===== config.mk =====
export PLATFORM = asap7
export DESIGN_NAME = tx_uart_fifo_flat
export DESIGN_NICKNAME = d
export VERILOG_FILES = /design/src/rtl/tx_uart_fifo_if.sv /design/src/rtl/tx_uart_fifo.sv /design/src/flat_wrapper.sv
export SDC_FILE = /design/constraint.sdc
export NUM_CORES = 1
export LEC_CHECK = 0
export ABC_AREA = 1
export BUFFER_PORTS_ARGS = -buffer_cell BUFx2_ASAP7_75t_R
export CAP_MARGIN = 20
export CORE_AREA = 1 1 10.1 10.3
export CORNER = TC
export CTS_CLUSTER_SIZE = 30
export DETAILED_ROUTE_END_ITERATION = 10
export DIE_AREA = 0 0 11.1 11.3
export GPL_TIMING_DRIVEN = 1
export PLACE_DENSITY = 0.9
export SKIP_LAST_GASP = 1
export SYNTH_ARGS = -nofsm -noshare
export SYNTH_HDL_FRONTEND = slang
export SYNTH_SLANG_ARGS = --single-unit

===== constraint.sdc =====
# times in ps, capacitances in fF
create_clock -name i_clock -period 410 [get_ports i_clock]
set_input_delay 41 -clock i_clock [delete_from_list [all_inputs] [get_ports i_clock]]
set_output_delay 41 -clock i_clock [all_outputs]
set_load 2 [all_outputs]

===== src/rtl/tx_uart_fifo_if.sv =====
// Byte-push handshake between a producer and the buffered UART transmitter.
// A push happens on a clock edge where i_valid && o_ready.
interface tx_uart_fifo_if #(
  parameter int NB_DATA = 8
);
  logic [NB_DATA-1:0] i_data;
  logic               i_valid;
  logic               o_ready;

  modport master (output i_data, output i_valid, input o_ready);
  modport slave  (input i_data, input i_valid, output o_ready);
endinterface


===== src/rtl/tx_uart_fifo.sv =====
// Buffered UART transmitter: a small FIFO feeding a start/data/[parity]/stop serialiser.
// Define UART_PARITY_EN to compile in the parity bit; the default build has no parity.
module tx_uart_fifo #(
  parameter int NB_DATA    = 8,
  parameter int OVERSAMPLE = 16,
  parameter int N_STOP     = 1,
  parameter int PARITY_ODD = 0,
  parameter int FIFO_DEPTH = 4
) (
  input  logic                             i_clock,
  input  logic                             i_reset,
  input  logic                             i_s_tick,
  tx_uart_fifo_if.slave                    bus,
  output logic                             o_tx,
  output logic                             o_tx_done_tick,
  output logic                             o_busy,
  output logic [$clog2(FIFO_DEPTH):0]      o_fifo_count
);

  localparam int NB_ADDR = $clog2(FIFO_DEPTH);
  localparam int NB_TICK = $clog2(N_STOP * OVERSAMPLE);
  localparam int NB_IDX  = $clog2(NB_DATA);

  localparam logic [NB_TICK-1:0] TICK_BIT_LAST  = NB_TICK'(OVERSAMPLE - 1);
  localparam logic [NB_TICK-1:0] TICK_STOP_LAST = NB_TICK'(N_STOP * OVERSAMPLE - 1);
  localparam logic [NB_IDX-1:0]  IDX_LAST       = NB_IDX'(NB_DATA - 1);
  localparam logic [NB_ADDR:0]   COUNT_FULL     = (NB_ADDR + 1)'(FIFO_DEPTH);

  if (NB_DATA < 5 || NB_DATA > 9 || (N_STOP != 1 && N_STOP != 2) ||
      PARITY_ODD < 0 || PARITY_ODD > 1 || FIFO_DEPTH < 2 ||
      (FIFO_DEPTH & (FIFO_DEPTH - 1)) != 0) begin : g_bad_param
    $error("tx_uart_fifo: illegal parameter combination");
  end

  // state  | meaning
  // IDLE   | line high, waiting for a queued byte
  // START  | start bit (low)
  // DATA   | data bits, LSB first
  // PARITY | parity bit (only with UART_PARITY_EN)
  // STOP   | stop bit(s), done pulse on the last tick
  typedef enum logic [2:0] {
    ST_IDLE   = 3'd0,
    ST_START  = 3'd1,
    ST_DATA   = 3'd2,
`ifdef UART_PARITY_EN
    ST_PARITY = 3'd3,
`endif
    ST_STOP   = 3'd4
  } state_t;

  logic [NB_DATA-1:0] mem_q [FIFO_DEPTH];
  logic [NB_ADDR-1:0] wr_ptr_q, rd_ptr_q;
  logic [NB_ADDR:0]   count_q;
  logic               push, pop;

  state_t             state_q, state_d;
  logic [NB_TICK-1:0] tick_q, tick_d;
  logic [NB_IDX-1:0]  idx_q, idx_d;
  logic [NB_DATA-1:0] shreg_q, shreg_d;
  logic               tx_q, tx_d;
  logic               done_q, done_d;
`ifdef UART_PARITY_EN
  logic               parity_q, parity_d;
`endif

  assign bus.o_ready = (count_q != COUNT_FULL);
  assign push        = bus.i_valid && bus.o_ready;
  assign pop         = (state_q == ST_IDLE) && (count_q != '0);

  always_ff @(posedge i_clock) begin
    if (push) mem_q[wr_ptr_q] <= bus.i_data;
  end

  always_ff @(posedge i_clock or posedge i_reset) begin
    if (i_reset) begin
      wr_ptr_q <= '0;
      rd_ptr_q <= '0;
      count_q  <= '0;
    end else begin
      if (push) wr_ptr_q <= wr_ptr_q + 1'b1;
      if (pop)  rd_ptr_q <= rd_ptr_q + 1'b1;
      case ({push, pop})
        2'b10:   count_q <= count_q + 1'b1;
        2'b01:   count_q <= count_q - 1'b1;
        default: count_q <= count_q;
      endcase
    end
  end

  always_ff @(posedge i_clock or posedge i_reset) begin
    if (i_reset) begin
      state_q  <= ST_IDLE;
      tick_q   <= '0;
      idx_q    <= '0;
      shreg_q  <= '0;
      tx_q     <= 1'b1;
      done_q   <= 1'b0;
`ifdef UART_PARITY_EN
      parity_q <= 1'b0;
`endif
    end else begin
      state_q  <= state_d;
      tick_q   <= tick_d;
      idx_q    <= idx_d;
      shreg_q  <= shreg_d;
      tx_q     <= tx_d;
      done_q   <= done_d;
`ifdef UART_PARITY_EN
      parity_q <= parity_d;
`endif
    end
  end

  // tx_d carries the level of the state being entered so the line stays registered.
  always_comb begin
    state_d  = state_q;
    tick_d   = tick_q;
    idx_d    = idx_q;
    shreg_d  = shreg_q;
    tx_d     = tx_q;
    done_d   = 1'b0;
`ifdef UART_PARITY_EN
    parity_d = parity_q;
`endif
    case (state_q)
      ST_IDLE: begin
        tx_d = 1'b1;
        if (pop) begin
          state_d  = ST_START;
          tx_d     = 1'b0;
          tick_d   = '0;
          shreg_d  = mem_q[rd_ptr_q];
`ifdef UART_PARITY_EN
          parity_d = (^mem_q[rd_ptr_q]) ^ (PARITY_ODD != 0);
`endif
        end
      end
      ST_START: begin
        if (i_s_tick) begin
          if (tick_q == TICK_BIT_LAST) begin
            state_d = ST_DATA;
            tick_d  = '0;
            idx_d   = '0;
            tx_d    = shreg_q[0];
          end else begin
            tick_d = tick_q + 1'b1;
          end
        end
      end
      ST_DATA: begin
        if (i_s_tick) begin
          if (tick_q == TICK_BIT_LAST) begin
            tick_d = '0;
            if (idx_q == IDX_LAST) begin
`ifdef UART_PARITY_EN
              state_d = ST_PARITY;
              tx_d    = parity_q;
`else
              state_d = ST_STOP;
              tx_d    = 1'b1;
`endif
            end else begin
              shreg_d = shreg_q >> 1;
              idx_d   = idx_q + 1'b1;
              tx_d    = shreg_q[1];
            end
          end else begin
            tick_d = tick_q + 1'b1;
          end
        end
      end
`ifdef UART_PARITY_EN
      ST_PARITY: begin
        if (i_s_tick) begin
          if (tick_q == TICK_BIT_LAST) begin
            state_d = ST_STOP;
            tick_d  = '0;
            tx_d    = 1'b1;
          end else begin
            tick_d = tick_q + 1'b1;
          end
        end
      end
`endif
      ST_STOP: begin
        if (i_s_tick) begin
          if (tick_q == TICK_STOP_LAST) begin
            state_d = ST_IDLE;
            tick_d  = '0;
            done_d  = 1'b1;
          end else begin
            tick_d = tick_q + 1'b1;
          end
        end
      end
      default: state_d = ST_IDLE;
    endcase
  end

  assign o_tx           = tx_q;
  assign o_tx_done_tick = done_q;
  assign o_busy         = (state_q != ST_IDLE);
  assign o_fifo_count   = count_q;

endmodule


===== src/flat_wrapper.sv =====
// flat-port wrapper written by rule: the top's interface ports become plain ports
module tx_uart_fifo_flat 
#(
  parameter int NB_DATA    = 8,
  parameter int OVERSAMPLE = 16,
  parameter int N_STOP     = 1,
  parameter int PARITY_ODD = 0,
  parameter int FIFO_DEPTH = 4
)
  (i_clock, i_reset, i_s_tick, o_tx, o_tx_done_tick, o_busy, o_fifo_count, bus_i_data, bus_i_valid, bus_o_ready);
  tx_uart_fifo_if #(.NB_DATA(NB_DATA)) bus_i ();
  input  logic i_clock;
  input  logic i_reset;
  input  logic i_s_tick;
  output logic o_tx;
  output logic o_tx_done_tick;
  output logic o_busy;
  output logic [$clog2(FIFO_DEPTH):0] o_fifo_count;
  input wire logic [$bits(bus_i.i_data)-1:0] bus_i_data;
  input wire logic [$bits(bus_i.i_valid)-1:0] bus_i_valid;
  output wire logic [$bits(bus_i.o_ready)-1:0] bus_o_ready;
  assign bus_i.i_data = bus_i_data;
  assign bus_i.i_valid = bus_i_valid;
  assign bus_o_ready = bus_i.o_ready;
  tx_uart_fifo #(.NB_DATA(NB_DATA), .OVERSAMPLE(OVERSAMPLE), .N_STOP(N_STOP), .PARITY_ODD(PARITY_ODD), .FIFO_DEPTH(FIFO_DEPTH)) u_core (.i_clock(i_clock), .i_reset(i_reset), .i_s_tick(i_s_tick), .bus(bus_i), .o_tx(o_tx), .o_tx_done_tick(o_tx_done_tick), .o_busy(o_busy), .o_fifo_count(o_fifo_count));
endmodule

# After elaboration in Yosys (flattened, before gate mapping)
# Memory sizes are Yosys's and may differ from the RTL's.
# Cells that the tools add are included.
# totals
regBits	27
mem_bits_rw	32
inputBits	12
out_inout_bits	7
elab_cells	85
mem_count	1
# op_classes
addsub	6
eq_ne	18
muxes	35
reduce_logical	16
# memory_table
memory	words	word_bits	read_ports	rd_clocked_by_memory_dff	write_ports	line	rtl
u_core.mem_q	4	8	1	0	1	tx_uart_fifo.sv:51	logic [NB_DATA-1:0] mem_q [FIFO_DEPTH];
# op_table
operator	count
$mux 3	11
$mux 8	4
$pmux 8 s2	1
$mux 4	3
$ne 2x1->1 const B	6
$pmux 3 s2	2
$pmux 3 s4	1
$mux 1	11
$reduce_and 5->1	2
$reduce_bool 3->1	3
$ne 2x2->1 const B	4
$pmux 4 s2	1
$reduce_and 8->1	1
$reduce_bool 2->1	4
$add 3x1->3 const B	2
$eq 3x3->1 const B	2
$reduce_and 6->1	1
$add 2x1->2 const B	2
$add 4x1->4 const B	1
$eq 4x4->1 const B	1
$eq 3x1->1 const B	1
$eq 3x2->1 const B	1
$logic_not 3->1	1
$ne 3x3->1 const B	1
other kinds (7)	8

# Longest topological paths before layout
# Gate-level depths: netlist of run 1.
# depth
word_depth	5
ltp_mapped	8
depth_no_buf	8

# Worst setup path before layout of run 1
# OpenSTA, ideal clock, no wires.
# synth_timing
path_type	reg2reg
from	register u_core.state_q[0]
to	register u_core.shreg_q[0]
setup_ps	24.8
t_arrival_ps	255.8
required_ps	385.2
setup_slack_ps	129.4
stages_incl_launch_ff	8
path_buffers	1
synth_period_minus_slack_ps	280.6
cell_sequence	DFFASRHQNx1 NAND2x2 NOR2x2 NAND2x2 NAND2x2 OR2x2 BUFx6f OAI21x1
# synth_via
elab_chain_cells	4
word_cells_on_any_way	10
cone_classes	eq/ne (5); mux (1); reduce/logical (4)
# synth_rtl
element	line	rtl
start: declaration	tx_uart_fifo.sv:56	state_t state_q, state_d;
start signal: assignment	tx_uart_fifo.sv:102	state_q <= state_d;
$logic_not 3->1	tx_uart_fifo.sv:68, tx_uart_fifo.sv:125	
$logic_and 1x1->1	tx_uart_fifo.sv:68	assign pop = (state_q == ST_IDLE) && (count_q != '0);
$ne 2x1->1 (no source line)	-	
$reduce_and 5->1 (no source line)	-	
end signal: assignment	tx_uart_fifo.sv:105	shreg_q <= shreg_d;
end: declaration	tx_uart_fifo.sv:59	logic [NB_DATA-1:0] shreg_q, shreg_d;
# Parallel ways exist; a longest one is shown, timed or not.
# A chain may end at the register's enable or synchronous reset.

# Worst setup path after layout of run 1
# layout_timing
from	register u_core.state_q[0]
to	register u_core.tick_q[1]
# layout_via
elab_chain_cells	4
word_cells_on_any_way	11
cone_classes	eq/ne (5); mux (1); reduce/logical (5)
# layout_rtl
element	line	rtl
$eq 3x1->1, or another cell as far along	tx_uart_fifo.sv:125	case (state_q)
$reduce_or 3->1 (no source line) or $logic_and 1x1->1 (tied branches)	-	
$ne 2x1->1 (no source line) or $reduce_bool 2->1 (tied branches)	-	
$reduce_and 3->1 (no source line)	-	
end signal: assignment	tx_uart_fifo.sv:103	tick_q <= tick_d;
end: declaration	tx_uart_fifo.sv:57	logic [NB_TICK-1:0] tick_q, tick_d;
# Parallel ways exist; a longest one is shown, timed or not.

==> results of run 1 <==
## cells in the final DEF, fill, tap and decap left out, drive strengths merged, types with 3 or more instances in the layout
cell        n
INV        57
BUF        42
TIEHI      27
AO21       23
AND2        5
OAI22       3
OAI21      53
OR3         6
NAND2      50
NOR2       32
NAND3       6
DFFASRHQN  27
XOR2        6
AOI21      22
DFFHQN     32
OA21       21
## final cells by class
type	count	area share, %
flip-flops and latches	59	35.9
tie cells	27	2.17
clock inverters	5	0.856
multi-input cells	234	46.1
repair buffers	31	4.25
clock buffers	11	2.81
well taps	68	3.64
inverters	52	4.31
## worst min path at each step
stage,endpoint,startpoint,slack [ps],cells after the start
floorplan,u_core.mem_q[0][0],bus_i_data[0],52,1
global placement,u_core.tick_q[3],u_core.tick_q[3],64,1
detailed placement,u_core.tick_q[3],u_core.tick_q[3],65,1
CTS,u_core.tick_q[3],i_s_tick,5,3
global route,u_core.tick_q[3],i_s_tick,5,3
finish,u_core.tick_q[3],i_s_tick,7,3
## registers in the layout, indices dropped and copies added (netlist names)
| register | count |
|---|---|
| u_core.idx_q | 3 |
| u_core.state_q | 3 |
| u_core.shreg_q | 8 |
| u_core.mem_q | 32 |
| u_core.rd_ptr_q | 2 |
| u_core.tick_q | 4 |
| u_core.wr_ptr_q | 2 |
| u_core.o_fifo_count | 3 |
| u_core.o_tx_done_tick | 1 |
| u_core.o_tx | 1 |
## metal layers
metal | wire length, µm | GRT usage, % | share of wire (%) | vias to the layer above
M3 | 381 | 15.9 | 51 | 164
M1 | - | - | - | 1236
M7 | 0 | 0 | 0 | -
M5 | 18 | 2.32 | 2.4 | 0
M4 | 68 | 2.10 | 9.2 | 20
M2 | 274 | 18.0 | 37 | 1690
M6 | 0 | 0 | 0 | 0
## synthesized netlist by cell type, types with 2 or more instances
cell type    count
XOR2x2           6
AOI21x1         22
BUFx3            8
OA21x2          21
NOR2x2           3
BUFx6f           3
AND2x2           5
NAND2x1         40
DFFASRHQNx1     27
NAND2x2         10
OR3x1            6
BUFx2            5
XNOR2x2          2
OR2x2            2
NOR2x1          29
INVx2            3
OAI22x1          3
AND3x1           2
AO21x1          23
NAND3x1          5
DFFHQNx1        32
OAI21x1         53
INVx1           48
## power by group
group          switching, mW  internal (mW)
Clock                 0.0730         0.0769
Sequential            0.0661          0.293
Combinational          0.340          0.225
Total                  0.479          0.596
## per-stage QoR
stage	total power, mW	hold WS [ps]
final	1.07	7.21
after global routing	1.11	4.91
after CTS	1.08	5.09
after detailed placement	0.929	64.8
after global placement	0.917	63.8
after floorplan	0.885	51.8
## worst min-delay path, stage by stage
cell and delay, ps:
BUFx2 21, OAI21x1 18, OAI22x1 12
## logic make-up (layout without fill, tap and decap cells)
group | after synthesis | after routing | synth area share, %
XOR/XNOR | 8 | 8 | 2.64
AND/OR/NAND/NOR | 104 | 104 | 21.6
buffers and inverters | 68 | 99 | 7.92
flip-flops | 59 | 59 | 40.3
other | 1 | 27 | 0.0900
AO/OA/AOI/OAI | 122 | 122 | 27.5
## repair_timing
action	CTS	global route
endpoints found under the setup margin	0	0
hold endpoints to repair	30	0
hold buffers	9	0
==> results.yml, run 1 <==
run_status:
  status: "finished clean"
detailed_routing:
  vias: 3110
  wirelength_um: 742
  dr.pass1.iters: 3
  drc: 0
  via_per_inst: 6.39
  drt_first_iter_violations: 18
  wl_per_cell_um: 1.52
  ant_nets: 0
die:
  die_y_um: 11.3
  fp.dieArea_um2: 125
  io_pins: 19
  num_rows: 34
  dieWidth_um: 11.1
  initial_core_util_pct: 58.3
  fp.coreArea_um2: 83.3
layout:
  n_antenna_cell: 0
  nets: 426
  multi_input_area_um2: 25.1
  syn_to_final_growth_pct: 12.2
  drive_gt1_share_pct: 24.1
  fin_cells: 487
  fin_util_pct: 65.5
  n_fill_cell: 390
  seq_area_um2: 19.6
  fin_area_um2: 54.5
sta:
  worstMarginPinSlew_ps: 149
  max_clock_freq_mhz: 3300
  finalMaxSlewViolations: 0
  fin_tns_setup_ps: 0
  worst_slack_ps: 107
  period_minus_slack_ps: 303
  hold_viol: 0
  setup_viol: 0
  relSlewSlack_pct: 53.4
  rsz0062_at_grt: "no"
  fin_crit_sh_pct: 73.8
  finClkSkew_ps: 6.41
placed_design:
  pre_cts_ws_ps: 112
  place.gp.congestion: 0.560
  place_area_um2: 51.9
  place_inst: 462
  port-buffer-count: 18
  dp_hpwl_um: 551
critical_path:
  worstPathCellList: "INVx1, NAND3x1, NAND2x2, OAI21x1, NAND2x2, INVx2, OAI21x1"
  crit_type: "reg2reg"
  worstSetupEndpoint: "u_core.tick_q[1]"
  cp_max_fo: 7
  regToRegStartpoint: "u_core.state_q[0]"
  max_stage_delay_ps: 95
  cp_slowest_cell: "DFFASRHQNx1"
  worstReg2RegEnd: "u_core.tick_q[1]"
  crit_path_end_kind: "flop"
  r2r_slack_ps: 107
  reg2reg_depth: 7
  crit_required_ps: 457
  path_depth: 7
  cp-start-kind: "flop"
  critPathTopFamily: "flip-flops"
  cp.arrival_ps: 349
  path_buf_inv: 2
  cp-startpoint: "u_core.state_q[0]"
synthesis:
  syn_area_um2: 48.6
  synth_top_area_share_pct: 21.1
  synthFlopType: "DFFHQNx1"
  ys.warnings.count: 1
  synth.distinct_cells: 27
  synth_top_cell_by_area: "DFFASRHQNx1"
  async_flop_share_pct: 45.8
  avgSynthCellArea_um2: 0.134
  seq_area_frac_synth_pct: 40.3
  synthTopCellsByArea: "DFFASRHQNx1 21%, DFFHQNx1 19%, OAI21x1 13%"
  postSynthCellCount: 362
  synth_seq_cells: 59
clock_network:
  cts_root_buf: "BUFx2"
  postCtsSetupRepairBufs: 0
  tritoncts: "done"
  clockBufferDepth: 2
  cts_buffers: 9
  post_cts_resize_count: 0
  clk_latency_ps: 64
  clock_sink_count: 59
  clk_pin_slew_ps: 37
  h-tree-depth: 3
pwr:
  vdd_ir_drop_max_uv: 4490
  powerDensity_nw_per_um2: 19700
  p_leak_nw: 37.6
grt:
  grt_pass1_wl_mm: 1.28
  gr-usage-all-layers_pct: 7.85
  grt_pass1_vias: 2894
  overflow: 0
  grt_max_degree: 22
worst_hold_path:
  min_path_type: "in2reg"
job:
  drv_cap: 0
No activity file was read; power rests on OpenSTA's default activity.
==> inputs of run 2 (changes only) <==
--- a/config.mk
+++ b/config.mk
@@ -8,13 +8,13 @@
 export ABC_AREA = 1
 export BUFFER_PORTS_ARGS = -buffer_cell BUFx2_ASAP7_75t_R
 export CAP_MARGIN = 20
-export CORE_AREA = 1 1 10.1 10.3
+export CORE_AREA = 1 1 10.5 10.7
 export CORNER = TC
 export CTS_CLUSTER_SIZE = 30
 export DETAILED_ROUTE_END_ITERATION = 10
-export DIE_AREA = 0 0 11.1 11.3
+export DIE_AREA = 0 0 11.5 11.7
 export GPL_TIMING_DRIVEN = 1
-export PLACE_DENSITY = 0.9
+export PLACE_DENSITY = 0.87
 export SKIP_LAST_GASP = 1
 export SYNTH_ARGS = -nofsm -noshare
 export SYNTH_HDL_FRONTEND = slang
==> constraint.sdc (replaced) <==
# times in ps, capacitances in fF
create_clock -name i_clock -period 250 [get_ports i_clock]
set_input_delay 25 -clock i_clock [delete_from_list [all_inputs] [get_ports i_clock]]
set_output_delay 25 -clock i_clock [all_outputs]
set_load 2 [all_outputs]
==> run 2 against run 1 <==
Effect of this change: utilization increased by 4.1 points; largest power group unchanged; highest routed layer unchanged; clock skew is 0.29 ps higher; critical path type unchanged; the flow now finishes with violations (negative setup slack); maximum frequency rose by 17%.
==> results.yml, run 2 (synthesis results as in run 1) <==
layout:
  syn_to_final_growth_pct: 27.8
  drive_gt1_share_pct: 37.4
  top_register: "u_core.mem_q"
  nets: 491
  fin_util_pct: 69.5
  mostFrequentLayoutCell: "OAI21x1"
  mostFrequentLayoutCells: "53 x OAI21x1, 47 x BUFx2, 46 x INVx1, 45 x BUFx3"
  largest_reg_flops: 32
  n_antenna_cell: 0
  reg_top3: "u_core.mem_q: 32 flops, u_core.shreg_q: 8 flops, u_core.tick_q: 4 flops"
critical_path:
  crit_required_ps: 299
  cp.arrival_ps: 308
  worstReg2RegEnd: "u_core.o_fifo_count[0]"
  cp_max_fo: 6
  reg2reg_depth: 6
  regToRegStartpoint: "u_core.state_q[0]"
  r2r_slack_ps: -9
  cp-start-kind: "flop"
  crit_type: "reg2reg"
  crit_path_end_kind: "flop"
die:
  io_pins: 19
  fp.coreArea_um2: 89.3
  dieWidth_um: 11.5
  die_y_um: 11.7
  fp.dieArea_um2: 135
  num_rows: 35
  initial_core_util_pct: 54.4
sta:
  setup_viol: 30
  fin_crit_sh_pct: 104
  hold_viol: 0
  worst_slack_ps: -9.05
  max_clock_freq_mhz: 3860
  rsz0062_at_grt: "yes"
  worstMarginPinSlew_ps: 84.2
  period_minus_slack_ps: 259
  fin_tns_setup_ps: -77.3
  holdWs_ps: 2.93
  finalMaxSlewViolations: 0
  finClkSkew_ps: 6.69
  relSlewSlack_pct: 73.7
clock_network:
  clk_pin_slew_ps: 37
  clock_sink_count: 59
  clk_latency_ps: 64
  h-tree-depth: 3
  tritoncts: "done"
  clockBufferDepth: 2
  cts_buffers: 9
  cts_root_buf: "BUFx2"
detailed_routing:
  wl_m3_um: 513
  route.m4.wl_um: 96
  drc: 0
  vias: 3544
  wl_m2_um: 319
  drt_first_iter_violations: 62
  ant_nets: 0
  wirelength_um: 956
  wl_per_cell_um: 1.73
  via_per_inst: 6.40
  dr.pass1.iters: 6
run_status:
  violations: "negative setup slack"
  status: "complete, but fails checks"
grt:
  grt_pass1_vias: 3362
  grt_max_degree: 22
  overflow: 0
  grt_pass1_wl_mm: 1.50
  gr-usage-all-layers_pct: 8.43
worst_hold_path:
  hp-start: "i_s_tick"
  holdPathEnd: "u_core.tick_q[3]"
  holdPathStages: 4
  min_path_type: "in2reg"
placed_design:
  dp_hpwl_um: 588
  place.gp.congestion: 0.582
  port-buffer-count: 18
pwr:
  vdd_ir_drop_max_uv: 9760
  powerDensity_nw_per_um2: 33000
  p_leak_nw: 49.1
job:
  drv_cap: 0
-- run 2: cell types whose count changed in the layout (fill, tap and decap cells not counted), sizes merged --
| cell | previous run | this run |
|---|---|---|
| INV | 57 | 56 |
| BUF | 42 | 108 |
-- run 2: stage by stage --
step,setup slack (ps),total power [mW],cell area (µm²),cells
2_1_floorplan,-30.1,1.49,51.1,388
3_3_place_gp,-9.58,1.61,55.2,491
3_5_place_dp,-16.5,1.63,55.2,491
4_1_cts,-3.66,1.98,60.5,541
5_1_grt,-13.2,2.12,62.1,554
6_report,-9.05,2.05,62.1,554
-- run 2: area by class of cell --
class                           instances  area [µm²]
Clock inverter                          4       0.379
Tap cell                               70        2.04
Inverter                               52        2.39
Clock buffer                           12        1.97
Multi-Input combinational cell        234        26.0
Timing Repair Buffer                   96        8.60
Fill cell                             366        27.2
Sequential cell                        59        19.6
Tie cell                               27        1.18
-- run 2: how the worst max path moves through the flow --
| stage | from | end | slack (ps) | cells past startpoint |
|---|---|---|---|---|
| finish | u_core.state_q[0] | u_core.o_fifo_count[0] | -9 | 6 |
| global route | u_core.state_q[0] | u_core.o_fifo_count[0] | -13 | 6 |
| floorplan | u_core.state_q[1] | u_core.shreg_q[0] | -30 | 7 |
| CTS | u_core.state_q[0] | o_busy | -4 | 5 |
| detailed placement | u_core.state_q[1] | u_core.tick_q[0] | -17 | 7 |
| global placement | u_core.state_q[1] | u_core.tick_q[0] | -10 | 7 |
-- run 2: timing repair --
action	4_1_cts	5_1_grt
pin swaps	9	8
setup buffers	14	11
gates cloned	0	2
setup endpoints to repair	20	52
hold endpoints to repair	32	0
hold buffers	20	0
gates resized for setup	6	12
-- run 2: critical path, cell delays in order (launching register included) --
cell and delay (ps):
DFFASRHQNx1 71, BUFx6f 28, NAND2x2 19, NOR2x2 25, NAND2x2 29, XOR2x2 34
XOR2x2 33
-- run 2: metal layers --
metal  track usage (%)  part of all wire, %  vias to the layer above
M1                   -                    -                     1367
M2                18.1                   33                     1925
M3                18.5                   54                      218
M4                2.00                   10                       34
M5                2.35                  2.8                        0
M6                   0                    0                        0
M7                   0                    0                        -
-- run 2: report_power, final --
group / total (mW) / internal, mW / switching, mW
Combinational: 1.20 / 0.540 / 0.659
Clock: 0.286 / 0.163 / 0.123
Sequential: 0.568 / 0.481 / 0.0868
==> inputs of run 3 (changes only) <==
--- a/config.mk
+++ b/config.mk
@@ -5,14 +5,13 @@
 export SDC_FILE = /design/constraint.sdc
 export NUM_CORES = 1
 export LEC_CHECK = 0
-export ABC_AREA = 1
 export BUFFER_PORTS_ARGS = -buffer_cell BUFx2_ASAP7_75t_R
 export CAP_MARGIN = 20
-export CORE_AREA = 1 1 10.5 10.7
+export CORE_AREA = 1 1 10 10.2
 export CORNER = TC
 export CTS_CLUSTER_SIZE = 30
 export DETAILED_ROUTE_END_ITERATION = 10
-export DIE_AREA = 0 0 11.5 11.7
+export DIE_AREA = 0 0 11 11.2
 export GPL_TIMING_DRIVEN = 1
 export PLACE_DENSITY = 0.87
 export SKIP_LAST_GASP = 1
==> run 3 against run 2 <==
Effect of this change: the flow still finishes with violations (negative setup slack); flip-flop and latch count is the same; sequential share of layout area grew 4.7 points; critical path depth grew 1; setup slack gained 2.7 ps; design area shrank 13%; sequential power grew 5.5%; clock power shrank 9.4%; power shrank 12%; via count shrank 11%; first-iteration DRC count shrank 16%; critical path type unchanged; largest cell class unchanged; largest power group unchanged; highest routed layer unchanged.
==> results.yml, run 3 <==
worst_hold_path:
  min_path_type: "in2reg"
  hp-start: "bus_i_valid"
  holdPathEnd: "u_core.o_fifo_count[2]"
  holdPathStages: 3
synthesis:
  seq_area_frac_synth_pct: 45.0
  synth_comb_area_leader: "simple AND/OR/NAND/NOR gates"
  synth_most_common_cell: "AO21x1"
  synthXorXnorAreaFrac_pct: 3.32
  synthTopCellsByArea: "DFFASRHQNx1 24%, DFFHQNx1 21%, AO21x1 9.5%"
  synth_common_cells: "47 x AO21x1, 43 x NOR2x1, 41 x INVx1"
  ys.warnings.count: 1
  synth_simple_gate_area_share_pct: 22.9
  synthFlopType: "DFFHQNx1"
  synth_seq_cells: 59
  synth_compound_area_share_pct: 21.2
  synth_top_cell_by_area: "DFFASRHQNx1"
  synth_top_area_share_pct: 23.6
  synth.distinct_cells: 32
  avgSynthCellArea_um2: 0.134
  async_flop_share_pct: 45.8
  synth_fa_ha_area_share_pct: 0
  syn_area_um2: 43.4
  postSynthCellCount: 325
sta:
  setup_viol: 13
  relSlewSlack_pct: 71.8
  finClkSkew_ps: 6.30
  period_minus_slack_ps: 256
  rsz0062_at_grt: "yes"
  max_clock_freq_mhz: 3900
  fin_crit_sh_pct: 103
  worstMarginPinSlew_ps: 90.2
  finalMaxSlewViolations: 0
  worst_slack_ps: -6.33
  hold_viol: 0
die:
  die_y_um: 11.2
  num_rows: 33
  io_pins: 19
  initial_core_util_pct: 54.4
  dieWidth_um: 11
  fp.coreArea_um2: 79.9
  fp.dieArea_um2: 123
job:
  drv_cap: 0
critical_path:
  crit_path_end_kind: "flop"
  critPathTopFamily: "flip-flops"
  reg2reg_depth: 7
  max_stage_delay_ps: 85
  worstPathCellList: "AND3x4, INVx5, NOR2x2, AO21x1, BUFx6f, NOR2x1, AO21x1"
  r2r_slack_ps: -6
  crit_required_ps: 294
  crit_top_cell: "AO21x1"
  regToRegStartpoint: "u_core.state_q[2]"
  cp.arrival_ps: 300
  worstReg2RegEnd: "u_core.shreg_q[6]"
  crit_type: "reg2reg"
  path_buf_inv: 2
  cp_slowest_cell: "DFFASRHQNx1"
  cp_max_fo: 8
  cp-start-kind: "flop"
grt:
  grt_pass1_vias: 2956
  overflow: 0
  gr-usage-all-layers_pct: 8.21
  grt_pass1_wl_mm: 1.31
  grt_max_degree: 32
layout:
  largest_reg_flops: 32
  drive_gt1_share_pct: 35.7
  mostFrequentLayoutCells: "52 x BUFx2, 47 x AO21x1, 41 x NOR2x1, 40 x INVx1, 32 x DFFHQNx1"
  fin_area_um2: 54.0
  top_register: "u_core.mem_q"
  n_fill_cell: 352
  reg_top3: "u_core.mem_q: 32 flops, u_core.shreg_q: 8 flops, u_core.tick_q: 4 flops"
  n_antenna_cell: 0
  mostFrequentLayoutCell: "BUFx2"
  syn_to_final_growth_pct: 24.3
  fin_util_pct: 67.6
  nets: 435
detailed_routing:
  via_per_inst: 6.36
  ant_nets: 0
  top_layer_used: "M5"
  wl_m3_um: 399
  route.m4.wl_um: 65
  wirelength_um: 762
  drt_first_iter_violations: 52
  wl_m2_um: 277
  dr.pass1.iters: 3
  drc: 0
  wl_per_cell_um: 1.54
  vias: 3143
run_status:
  status: "complete, but fails checks"
  violations: "negative setup slack"
clock_network:
  clock_sink_count: 59
  tritoncts: "done"
  cts_root_buf: "BUFx2"
  h-tree-depth: 3
  clockBufferDepth: 2
  clk_latency_ps: 63
  clk_pin_slew_ps: 34
  cts_buffers: 9
placed_design:
  dp_hpwl_um: 521
  place_area_um2: 49.5
  pre_cts_ws_ps: -3.05
  port-buffer-count: 18
  place.gp.congestion: 0.559
pwr:
  p_leak_nw: 41.6
  vdd_ir_drop_max_uv: 8580
  powerDensity_nw_per_um2: 33500
  p_total_mw: 1.81
## run 3: cell types whose count changed in the layout (fill, tap and decap cells not counted), sizes merged, moves of 13 or more
| cell | delta |
|---|---|
| NAND2 | -33 |
| AO21 | +25 |
| INV | -13 |
| OA211 | +19 |
| OAI21 | -49 |
| BUF | -16 |
| AOI21 | -21 |
## run 3: stage by stage
stage	TNS, ps	hold WS, ps	cells
floorplan	-115	33.2	351
global placement	0	49.2	448
detailed placement	-5.58	49.4	448
CTS	-59.7	0.0669	490
global route	-153	1.90	494
finish	-42.4	7.27	494
## run 3: report_power, final
part           leakage (nW)  internal, mW  switching [mW]
clock network          2.77         0.152           0.108
logic                  26.9         0.528           0.422
registers              11.9         0.493           0.106
total                  41.6          1.17           0.636
## run 3: tightest hold or removal path, cell delays in order
cell	delay, ps
BUFx2	18
AND3x1	16
OA211x2	30
## run 3: what timing repair did
action,CTS,global route
pin swaps,6,7
setup buffers,4,2
resized for setup,1,2
hold buffers,21,2
hold endpoints to repair,42,6
endpoints found under the setup margin,13,49
cloned,1,0
## run 3: routing by layer
metal	up-vias	global-route usage [%]
M7	-	0
M3	176	17.2
M2	1694	17.8
M5	0	2.92
M4	26	2.01
M1	1247	-
M6	0	0
## run 3: cells by family after synthesis
kind of cell,count (synthesis)
AO/OA/AOI/OAI,90
other,1
AND/OR/NAND/NOR,108
XOR/XNOR,9
buffers and inverters,58
flip-flops,59
## run 3: worst max path at each step
| stage | from | end | slack (ps) | depth (start not counted) |
|---|---|---|---|---|
| 2_1_floorplan | u_core.tick_q[0] | u_core.idx_q[1] | -22 | 5 |
| 3_3_place_gp | u_core.state_q[1] | u_core.shreg_q[0] | 2 | 6 |
| 3_5_place_dp | u_core.state_q[2] | u_core.shreg_q[2] | -3 | 7 |
| 4_1_cts | u_core.state_q[2] | u_core.shreg_q[6] | -9 | 7 |
| 5_1_grt | u_core.state_q[2] | u_core.shreg_q[6] | -14 | 7 |
| 6_report | u_core.state_q[2] | u_core.shreg_q[6] | -6 | 7 |
## run 3: layout make-up
class	instances	area, µm²	area share, %
sequential	59	19.6	36.2
tie	27	1.18	2.19
tap	66	1.92	3.56
inverter	42	1.91	3.54
multi-input combinational	207	20.8	38.4
clock buffer	15	2.04	3.78
timing repair buffer	77	6.56	12.1
clock inverter	1	0.0729	0.135
